===== config.mk =====
export PLATFORM = ihp-sg13g2
export DESIGN_NAME = conv_8x32_loader
export DESIGN_NICKNAME = d
export VERILOG_FILES = /design/src/rtl/conv_8x32_loader.sv
export SDC_FILE = /design/constraint.sdc
export NUM_CORES = 1
export LEC_CHECK = 0
export BUFFER_PORTS_ARGS = -buffer_cell sg13g2_buf_2
export CORE_AREA = 24 24 331 334
export DETAILED_ROUTE_END_ITERATION = 10
export DIE_AREA = 0 0 355 358
export PLACE_DENSITY = 0.7
export RECOVER_POWER = 100
export SETUP_SLACK_MARGIN = 0.1
export SKIP_LAST_GASP = 1
export SLEW_MARGIN = 10
export SYNTH_ARGS = -nofsm -noshare
export SYNTH_HDL_FRONTEND = slang
export SYNTH_SLANG_ARGS = --single-unit

===== constraint.sdc =====
create_clock -name clk -period 5.49 [get_ports clk]
set_input_delay 1.647 -clock clk [delete_from_list [all_inputs] [get_ports clk]]
set_output_delay 1.647 -clock clk [all_outputs]
set_load 0.02 [all_outputs]

===== src/rtl/conv_8x32_loader.sv =====
// Front-end loader for the 8x32 convolution core: takes a size config, fills the X and Y
// operand memories from a byte stream, starts the core and serves its read ports.
module conv_8x32_loader #(
    parameter int DATA_WIDTH = 8,
    parameter int DEPTH      = 32,
    parameter int ADDR_W     = 5
) (
    input  logic                  clk,
    input  logic                  rst,
    input  logic                  cfg_valid_i,
    input  logic [ADDR_W-1:0]     cfg_sizeX_i,
    input  logic [ADDR_W-1:0]     cfg_sizeY_i,
    output logic                  cfg_ready_o,
    input  logic                  s_valid_i,
    input  logic [DATA_WIDTH-1:0] s_data_i,
    output logic                  s_ready_o,
    input  logic                  conv_busy_i,
    input  logic                  conv_done_i,
    output logic                  start_o,
    output logic [ADDR_W-1:0]     sizeX_o,
    output logic [ADDR_W-1:0]     sizeY_o,
    input  logic [ADDR_W-1:0]     memX_addr_i,
    input  logic [ADDR_W-1:0]     memY_addr_i,
    output logic [DATA_WIDTH-1:0] dataX_o,
    output logic [DATA_WIDTH-1:0] dataY_o,
    output logic                  loading_o,
    output logic                  err_o
);

    // state       | meaning
    // S_IDLE      | waiting for a config
    // S_LOAD_X    | writing stream bytes into memX
    // S_LOAD_Y    | writing stream bytes into memY
    // S_START     | one-cycle start pulse to the core
    // S_WAIT_BUSY | waiting for the core to go busy (stale done ignored)
    // S_WAIT_DONE | waiting for the core's done
    typedef enum logic [2:0] {
        S_IDLE,
        S_LOAD_X,
        S_LOAD_Y,
        S_START,
        S_WAIT_BUSY,
        S_WAIT_DONE
    } state_t;

    state_t                r_state;
    state_t                w_next;
    logic [ADDR_W-1:0]     r_cnt;
    logic [ADDR_W-1:0]     r_sizeX;
    logic [ADDR_W-1:0]     r_sizeY;
    logic                  r_cfg_ready;
    logic                  r_err;
    logic [DATA_WIDTH-1:0] r_memX [DEPTH];
    logic [DATA_WIDTH-1:0] r_memY [DEPTH];

    logic w_cfg_hs;
    logic w_cfg_legal;
    logic w_s_ready;
    logic w_s_hs;
    logic w_last;
    logic w_start;
    logic w_loading;

    assign w_cfg_hs    = cfg_valid_i && r_cfg_ready && (r_state == S_IDLE);
    assign w_cfg_legal = (cfg_sizeX_i != '0) && (cfg_sizeY_i != '0);
    assign w_s_hs      = s_valid_i && w_s_ready;
    assign w_last      = (r_state == S_LOAD_X) ? (r_cnt == r_sizeX - ADDR_W'(1))
                                               : (r_cnt == r_sizeY - ADDR_W'(1));

    always_comb begin
        w_next    = r_state;
        w_s_ready = 1'b0;
        w_start   = 1'b0;
        w_loading = 1'b0;
        case (r_state)
            S_IDLE: begin
                if (w_cfg_hs && w_cfg_legal) w_next = S_LOAD_X;
            end
            S_LOAD_X: begin
                w_s_ready = 1'b1;
                w_loading = 1'b1;
                if (s_valid_i && w_last) w_next = S_LOAD_Y;
            end
            S_LOAD_Y: begin
                w_s_ready = 1'b1;
                w_loading = 1'b1;
                if (s_valid_i && w_last) w_next = S_START;
            end
            S_START: begin
                w_start = 1'b1;
                w_next  = S_WAIT_BUSY;
            end
            S_WAIT_BUSY: begin
                if (conv_busy_i) w_next = S_WAIT_DONE;
            end
            S_WAIT_DONE: begin
                if (conv_done_i) w_next = S_IDLE;
            end
            default: w_next = S_IDLE;
        endcase
    end

    // cfg_ready is registered so it stays low during the first cycle out of reset.
    always_ff @(posedge clk) begin
        if (rst) begin
            r_state     <= S_IDLE;
            r_cnt       <= '0;
            r_sizeX     <= '0;
            r_sizeY     <= '0;
            r_cfg_ready <= 1'b0;
            r_err       <= 1'b0;
        end else begin
            r_state     <= w_next;
            r_cfg_ready <= (w_next == S_IDLE);
            r_err       <= w_cfg_hs && !w_cfg_legal;
            if (w_cfg_hs && w_cfg_legal) begin
                r_sizeX <= cfg_sizeX_i;
                r_sizeY <= cfg_sizeY_i;
                r_cnt   <= '0;
            end else if (w_s_hs) begin
                r_cnt <= w_last ? '0 : r_cnt + ADDR_W'(1);
            end
        end
    end

    always_ff @(posedge clk) begin
        if (!rst && w_s_hs && (r_state == S_LOAD_X)) r_memX[r_cnt] <= s_data_i;
        if (!rst && w_s_hs && (r_state == S_LOAD_Y)) r_memY[r_cnt] <= s_data_i;
    end

    assign dataX_o     = (memX_addr_i < r_sizeX) ? r_memX[memX_addr_i] : '0;
    assign dataY_o     = (memY_addr_i < r_sizeY) ? r_memY[memY_addr_i] : '0;
    assign cfg_ready_o = r_cfg_ready;
    assign s_ready_o   = w_s_ready;
    assign start_o     = w_start;
    assign loading_o   = w_loading;
    assign err_o       = r_err;
    assign sizeX_o     = r_sizeX;
    assign sizeY_o     = r_sizeY;

endmodule

# After elaboration in Yosys (flattened, before gate mapping)
# Memory sizes are Yosys's and may differ from the RTL's.
# Index checks and enable logic that the tools add are counted.
# W data, S select, Z words.
# classes
add_sub_neg,3
n_mul,0
div,0
magnitude_cmp,2
n_eq_ne,7
n_shift,0
muxes,16
n_bitwise,0
reduce_logical,18
# op_table
operator,n
$pmux W3 S6,1
$mux W8,2
$mux W3,5
$eq A5 B5 Y1,2
$logic_and A1 B1 Y1,10
$lt A5 B5 Y1,2
$reduce_bool A5 Y1,2
$sub A5 B1 Y5 const B,2
$mux W1,7
$eq A3 B2 Y1 const B,2
$eq A3 B3 Y1 const B,2
$logic_not A3 Y1,2
$add A5 B1 Y5 const B,1
$mux W5,1
$reduce_or A2 Y1,2
$eq A3 B1 Y1 const B,1
$logic_not A1 Y1,2
# totals
ff_bits,20
latchBits,0
ramBits,512
mem_bits_ro,0
in_bits,34
out_inout_bits,31
word_cells,54
n_memories,2
# mem_list
name,depth,width,rd,rd_clocked_by_memory_dff,wr,line_no,text
r_memX,32,8,1,0,1,53,logic [DATA_WIDTH-1:0] r_memX [DEPTH];
r_memY,32,8,1,0,1,54,logic [DATA_WIDTH-1:0] r_memY [DEPTH];

# Depth between registers and ports, before layout
# Gate-level depths: netlist of run 1.
# logic_depth
ltp_word,8
mapped_depth,11
ltp_nobuf,7

# Least setup slack after synthesis of run 1
# OpenSTA, ideal clock, no wires.
# synth_path
kind,input-to-output
from,input port memX_addr_i[2]
to,output port dataX_o[5]
arrival_ps,2746
required_time_ps,3843
slack_ps,1097
path_stages,7
n_path_buf,3
path_cell_list,buf_1 buf_2 buf_2 mux4_1 mux4_1 a21oi_1 nor2_1
# synth_between
elab_chain_len,2
elab_cells_between_ends,3
# synth_rtl
item,line_no,text
from (decl),22,"input logic [ADDR_W-1:0] memX_addr_i,"
$mem_v2 Z32 W8 or $lt A5 B5 Y1 (tied branches),--,
$mux W8 *,131,assign dataX_o = (memX_addr_i < r_sizeX) ? r_memX[memX_addr_i] : '0;
to (decl),24,"output logic [DATA_WIDTH-1:0] dataX_o,"
# Mark *: on every way between the ends. The rest lies on a longest branch, timed or not.

# Final worst setup path of run 1
# layout_path
from,input port memX_addr_i[2]
to,output port dataX_o[7]
# The elaborated chain is that of the path after synthesis.

==> metrics.csv, run 1 <==
stage,metric,value,unit
placed_design,routability cong.,0.507,
placed_design,placed insts,2264,
run_status,status,"complete, but fails checks",
setup_path,worst-path maximum fanout,8,
timing,final setup TNS,0,ps
drt,DR vias/cell,6.26,
placed_design,placed wire-length estimate,62.9,mm
power_and_ir_drop,clock power share,39.3,%
grt,initial antenna violation count,0,
run_status,violated checks,max-fanout violations,
min_path,worst hold path class,flop to flop,
layout,nets@finish,2384,
die,Tap Count,0,
power_and_ir_drop,sw power,1.46,mW
timing,fin worst setup slack,423,ps
synthesis,Synth area leader,dfrbpq_1,
min_path,Hold Path Depth,2,
layout,area grow syn2layout,16.4,%
clock_network,root buf cell,buf_16,
synthesis,top_reg_cell synth,dfrbpq_1,
power_and_ir_drop,sw frac,15.2,%
die,Die Span Y,358,µm
grt,grt total ovfl,0,
placed_design,PortBufs,64,
drt,WL final,83.8,mm
drt,WL per Instance,35.5,µm
synthesis,"count leader, synth",dfrbpq_1,
die,die width,355,µm
clock_network,CTS sink cnt,532,
synthesis,"flops & latches, synth",532,
timing,max_slew headroom,52.0,%
timing,Max Slew Vio Count,0,
clock_network,"Clk Latency, worst-skew pair",330,ps
synthesis,Synth warnings,1,
clock_network,Max Root-Sink Buffers,3,
synthesis,Yosys top cell area share,56.0,%
power_and_ir_drop,power share of the sequential group,56.2,%
drt,vias post-DR,14800,
timing,RSZ-0062 raised after global routing,false,
synthesis,register area share after synthesis,56.0,%
setup_path,CP startpoint kind,input pin,
timing,crit share post-route,92.3,%
clock_network,Resized Gates After CTS,0,
flow_run,Max Cap Violations,0,
timing,fmax,197,MHz
synthesis,mapped cell area,0.0466,mm²
power_and_ir_drop,Peak supply drop,0.00214,V
die,core box area,0.0939,mm²
die,die area,0.127,mm²
grt,vias in the first global route,16400,
synthesis,"top cells by count, synth","532 x dfrbpq_1, 521 x mux2_1, 160 x mux4_1",
timing,minimum clock period,5070,ps
die,io pins,65,
timing,endpoints failing hold,0,
clock_network,Clock Pin Slew Worst Setup and Hold Paths,20,ps
die,FP Rows,81,
drt,Residual DRC,0,
setup_path,Worst Reg-to-Reg Cells,7,
setup_path,worst setup path category,input pin to output port,
synthesis,Avg Synthesized Cell Area,26.9,µm²
timing,"Setup violations, final",0,
power_and_ir_drop,power per cell area,178,mW/mm²
grt,gr usage total,8.57,%
drt,Detailed Route Iter0 Violations,557,
clock_network,H-tree depth,4,
power_and_ir_drop,Int Pwr,8.16,mW
timing,Final Skew,9.02,ps
synthesis,Syn Inst Count,1728,
die,Initial Util,49.6,%
clock_network,TritonCTS clock tree,done,
clock_network,Num CTS Buffers,84,
drt,Post-DRT Antenna Nets,0,
grt,largest net degree at the start of global routing,17,
setup_path,Worst Path Arrival,3420,ps
setup_path,Setup crit end kind,output port,
layout,share of layout cells above drive strength 1,6.52,%
synthesis,Netlist cell types,40,
power_and_ir_drop,static leakage,2860,nW
grt,first-pass GRT wire length,126,mm
clock_network,CTS Hold Bufs,0,
drt,drt pass-1 iters,4,
power_and_ir_drop,combinational share of power,4.6,%
placed_design,Setup WS pre-CTS,593,ps
layout,ANT cells,0,
layout,Finished Layout Cells,2362,
timing,max-fanout violation count,1,
timing,worst hold slack,302,ps
synthesis,main area contributors after synthesis,"dfrbpq_1 56%, mux2_1 20%, mux4_1 13%",
setup_path,Worst EP required,3840,ps
clock_network,setup bufs post-CTS,0,
timing,actual slew at the worst max-slew pin,1200,ps
-- critical path, cell delays in order --
cell     delay [ps]
buf_1           290
buf_1           230
buf_1           320
mux4_1          320
mux4_1          210
nor2b_1          90
a21oi_1         100
nor2_1           60
buf_1           130
-- placed cells by master, fill, tap and decap left out, drive strengths merged --
cell    instances
nor4            6
a22oi           5
a221oi          3
or4             4
dfrbpq        532
a21oi          31
or2             4
o21ai          15
nand3b          3
tiehi         532
nand4           3
nor3            8
nand2          33
and2            3
and4            1
mux4          160
inv             8
nand2b         24
mux2          521
and3            2
nor2           92
a21o            8
or3             2
nand3          10
nor2b          39
buf           313
-- metrics by stage --
stage | total power, mW | utilization (%) | instance area (µm²)
floorplan | 5.80 | - | 50400
global placement | 5.87 | 53.1 | 49900
detailed placement | 5.88 | 53.1 | 49900
CTS | 9.63 | 57.8 | 54300
global route | 9.82 | 57.7 | 54200
finish | 9.62 | 57.7 | 54200
-- worst paths after layout --
check	slack [ps]	from	to
max	420	memX_addr_i[2]	dataX_o[7]
min	300	cfg_ready_o	err_o
max reg2reg	3250	r_state[1]	r_memX[24][6]
min reg2reg	300	cfg_ready_o	err_o
-- state kept, by name, summed over array words and instances (netlist names) --
signal	cells
cfg_ready_o	1
err_o	1
r_cnt	5
r_memX	256
r_memY	256
r_state	3
sizeX_o	5
sizeY_o	5
-- cell type report --
class,count,area (µm²)
Tie cell,532,3860
Sequential cell,532,26100
Clock inverter,1,10.9
Multi-Input combinational cell,977,18200
Timing Repair Buffer,216,1650
Inverter,7,39.9
Clock buffer,97,4400
Fill cell,4473,39700
-- metal layers --
metal | up-vias | routed length (µm) | GRT usage [%]
Metal1 | 7574 | - | -
Metal2 | 7024 | 42300 | 19.8
Metal3 | 185 | 40300 | 14.9
Metal5 | - | 0 | 0
Metal4 | 0 | 1150 | 0.0667
-- power groups by stage --
stage                     clock, mW  combinational [mW]  sequential, mW
after floorplan                   0               0.369            5.43
after global placement            0               0.428            5.44
after detailed placement          0               0.436            5.44
after CTS                      3.79               0.437            5.40
after global routing           3.94               0.476            5.41
final                          3.78               0.441            5.40
-- logic make-up after synthesis --
family	after synthesis	synth area share [%]
buf+inv	218	4.95
other cells	1	0.0156
simple gates	234	4.32
mux	681	33.4
flops	532	56.0
compound gates	62	1.34
(Power assumes the default switching activity.)
==> run 2: changes to the inputs <==
clock period = 6.34 ns   (was 5.49 ns; I/O delays follow)
==> metrics.csv, run 2 (synthesis results as in run 1) <==
stage,metric,value,unit
die,FP Rows,81,
clock_network,H-tree depth,4,
drt,WL Metal2,42.8,mm
grt,largest net degree at the start of global routing,17,
clock_network,setup bufs post-CTS,0,
placed_design,placed wire-length estimate,63.0,mm
setup_path,CP startpoint kind,input pin,
drt,uppermost layer routed,Metal4,
setup_path,worst-path maximum fanout,8,
grt,vias in the first global route,16300,
power_and_ir_drop,Peak supply drop,0.00293,V
timing,fin worst setup slack,729,ps
layout,most frequent cells in the layout,"532 x dfrbpq_1, 532 x tiehi, 521 x mux2_1",
layout,register area,0.0261,mm²
layout,biggest regs,"r_memX: 256 flops, r_memY: 256 flops",
layout,ANT cells,0,
clock_network,"Clk Latency, worst-skew pair",330,ps
drt,WL final,84.9,mm
setup_path,crit-path most repeated cell,buf_1,
clock_network,CTS Hold Bufs,0,
setup_path,worst setup path category,input pin to output port,
min_path,worst hold path class,flop to flop,
flow_run,Max Cap Violations,0,
placed_design,routability cong.,0.509,
drt,Residual DRC,0,
timing,max_slew headroom,50.5,%
die,Tap Count,0,
clock_network,Clock Pin Slew Worst Setup and Hold Paths,30,ps
drt,Post-DRT Antenna Nets,0,
power_and_ir_drop,static leakage,2870,nW
timing,max-fanout violation count,1,
die,io pins,65,
timing,"Setup violations, final",0,
setup_path,CP Cell Sequence,buf_1 > buf_1 > buf_1 > mux4_1 > mux4_1 > nor2b_1 > a21oi_1 > nor2_1 > buf_1,
setup_path,Worst Path Arrival,3710,ps
grt,first-pass GRT wire length,127,mm
power_and_ir_drop,Final Power,8.34,mW
clock_network,root buf cell,buf_16,
setup_path,CP bufs+invs,4,
clock_network,Num CTS Buffers,84,
setup_path,Worst EP required,4440,ps
layout,nets@finish,2384,
layout,Fill cells,4388,
die,Initial Util,49.6,%
run_status,violated checks,max-fanout violations,
layout,area grow syn2layout,16.4,%
die,Die Span Y,358,µm
timing,Final Skew,9.97,ps
timing,worst hold slack,299,ps
grt,grt total ovfl,0,
timing,minimum clock period,5610,ps
layout,multi-input logic area,0.0182,mm²
die,die area,0.127,mm²
placed_design,placed inst area,0.0498,mm²
clock_network,Max Root-Sink Buffers,3,
run_status,status,"complete, but fails checks",
placed_design,Setup WS pre-CTS,907,ps
timing,final setup TNS,0,ps
timing,crit share post-route,88.5,%
drt,WL per Instance,35.9,µm
layout,post-route cell area,0.0542,mm²
drt,Detailed Route Iter0 Violations,682,
drt,vias post-DR,14700,
placed_design,PortBufs,64,
setup_path,Setup crit end kind,output port,
drt,Metal3 WL post-DR,41.1,mm
setup_path,"delay-heaviest family, CP",buffers and inverters,
drt,DR vias/cell,6.24,
clock_network,TritonCTS clock tree,done,
clock_network,CTS sink cnt,532,
timing,endpoints failing hold,0,
power_and_ir_drop,power per cell area,154,mW/mm²
timing,Max Slew Vio Count,0,
drt,DR WL Metal4,1.05,mm
grt,initial antenna violation count,0,
layout,share of layout cells above drive strength 1,6.10,%
timing,actual slew at the worst max-slew pin,1240,ps
setup_path,CP max-delay cell,buf_1,
grt,gr usage total,8.64,%
clock_network,Resized Gates After CTS,0,
timing,RSZ-0062 raised after global routing,false,
die,die width,355,µm
drt,drt pass-1 iters,5,
setup_path,Critical Path Max Stage Delay,400,ps
die,core box area,0.0939,mm²
timing,fmax,178,MHz
run 2: power by group:
group	internal, mW	switching (mW)
Sequential	4.65	0.0300
Clock	2.22	1.06
Combinational	0.196	0.188
Total	7.06	1.28
run 2: cell type report:
| class | count | area share [%] |
|---|---|---|
| clock buffers | 97 | 8.12 |
| tie cells | 532 | 7.13 |
| multi-input cells | 977 | 33.5 |
| inverters | 7 | 0.0770 |
| flip-flops and latches | 532 | 48.1 |
| clock inverters | 1 | 0.0201 |
| repair buffers | 216 | 3.01 |
run 2: through the flow:
step,util (%),cells
4_1_cts,57.8,2362
3_5_place_dp,53.1,2264
3_3_place_gp,53.1,2264
5_1_grt,57.7,2362
6_report,57.7,2362
2_1_floorplan,-,2259
run 2: layer usage:
layer,up-vias,track usage [%]
Metal3,174,15.1
Metal5,-,0
Metal4,0,0.0433
Metal2,6991,19.9
Metal1,7569,-
run 2: worst paths after layout:
| path | startpoint | to | slack, ps | cells past startpoint |
|---|---|---|---|---|
| hold / removal | cfg_ready_o | err_o | 300 | 2 |
| hold reg to reg | cfg_ready_o | err_o | 300 | 2 |
| setup reg to reg | r_state[1] | r_memX[24][0] | 4170 | 7 |
| setup / recovery | memY_addr_i[2] | dataY_o[5] | 730 | 9 |
run 2: worst register-to-register path, delay by kind of cell (launching register included):
family,cells,stage delay (ps)
buffers and inverters,2,260
AND/OR/NAND/NOR,4,1300
flip-flops,1,210
multiplexers,1,290
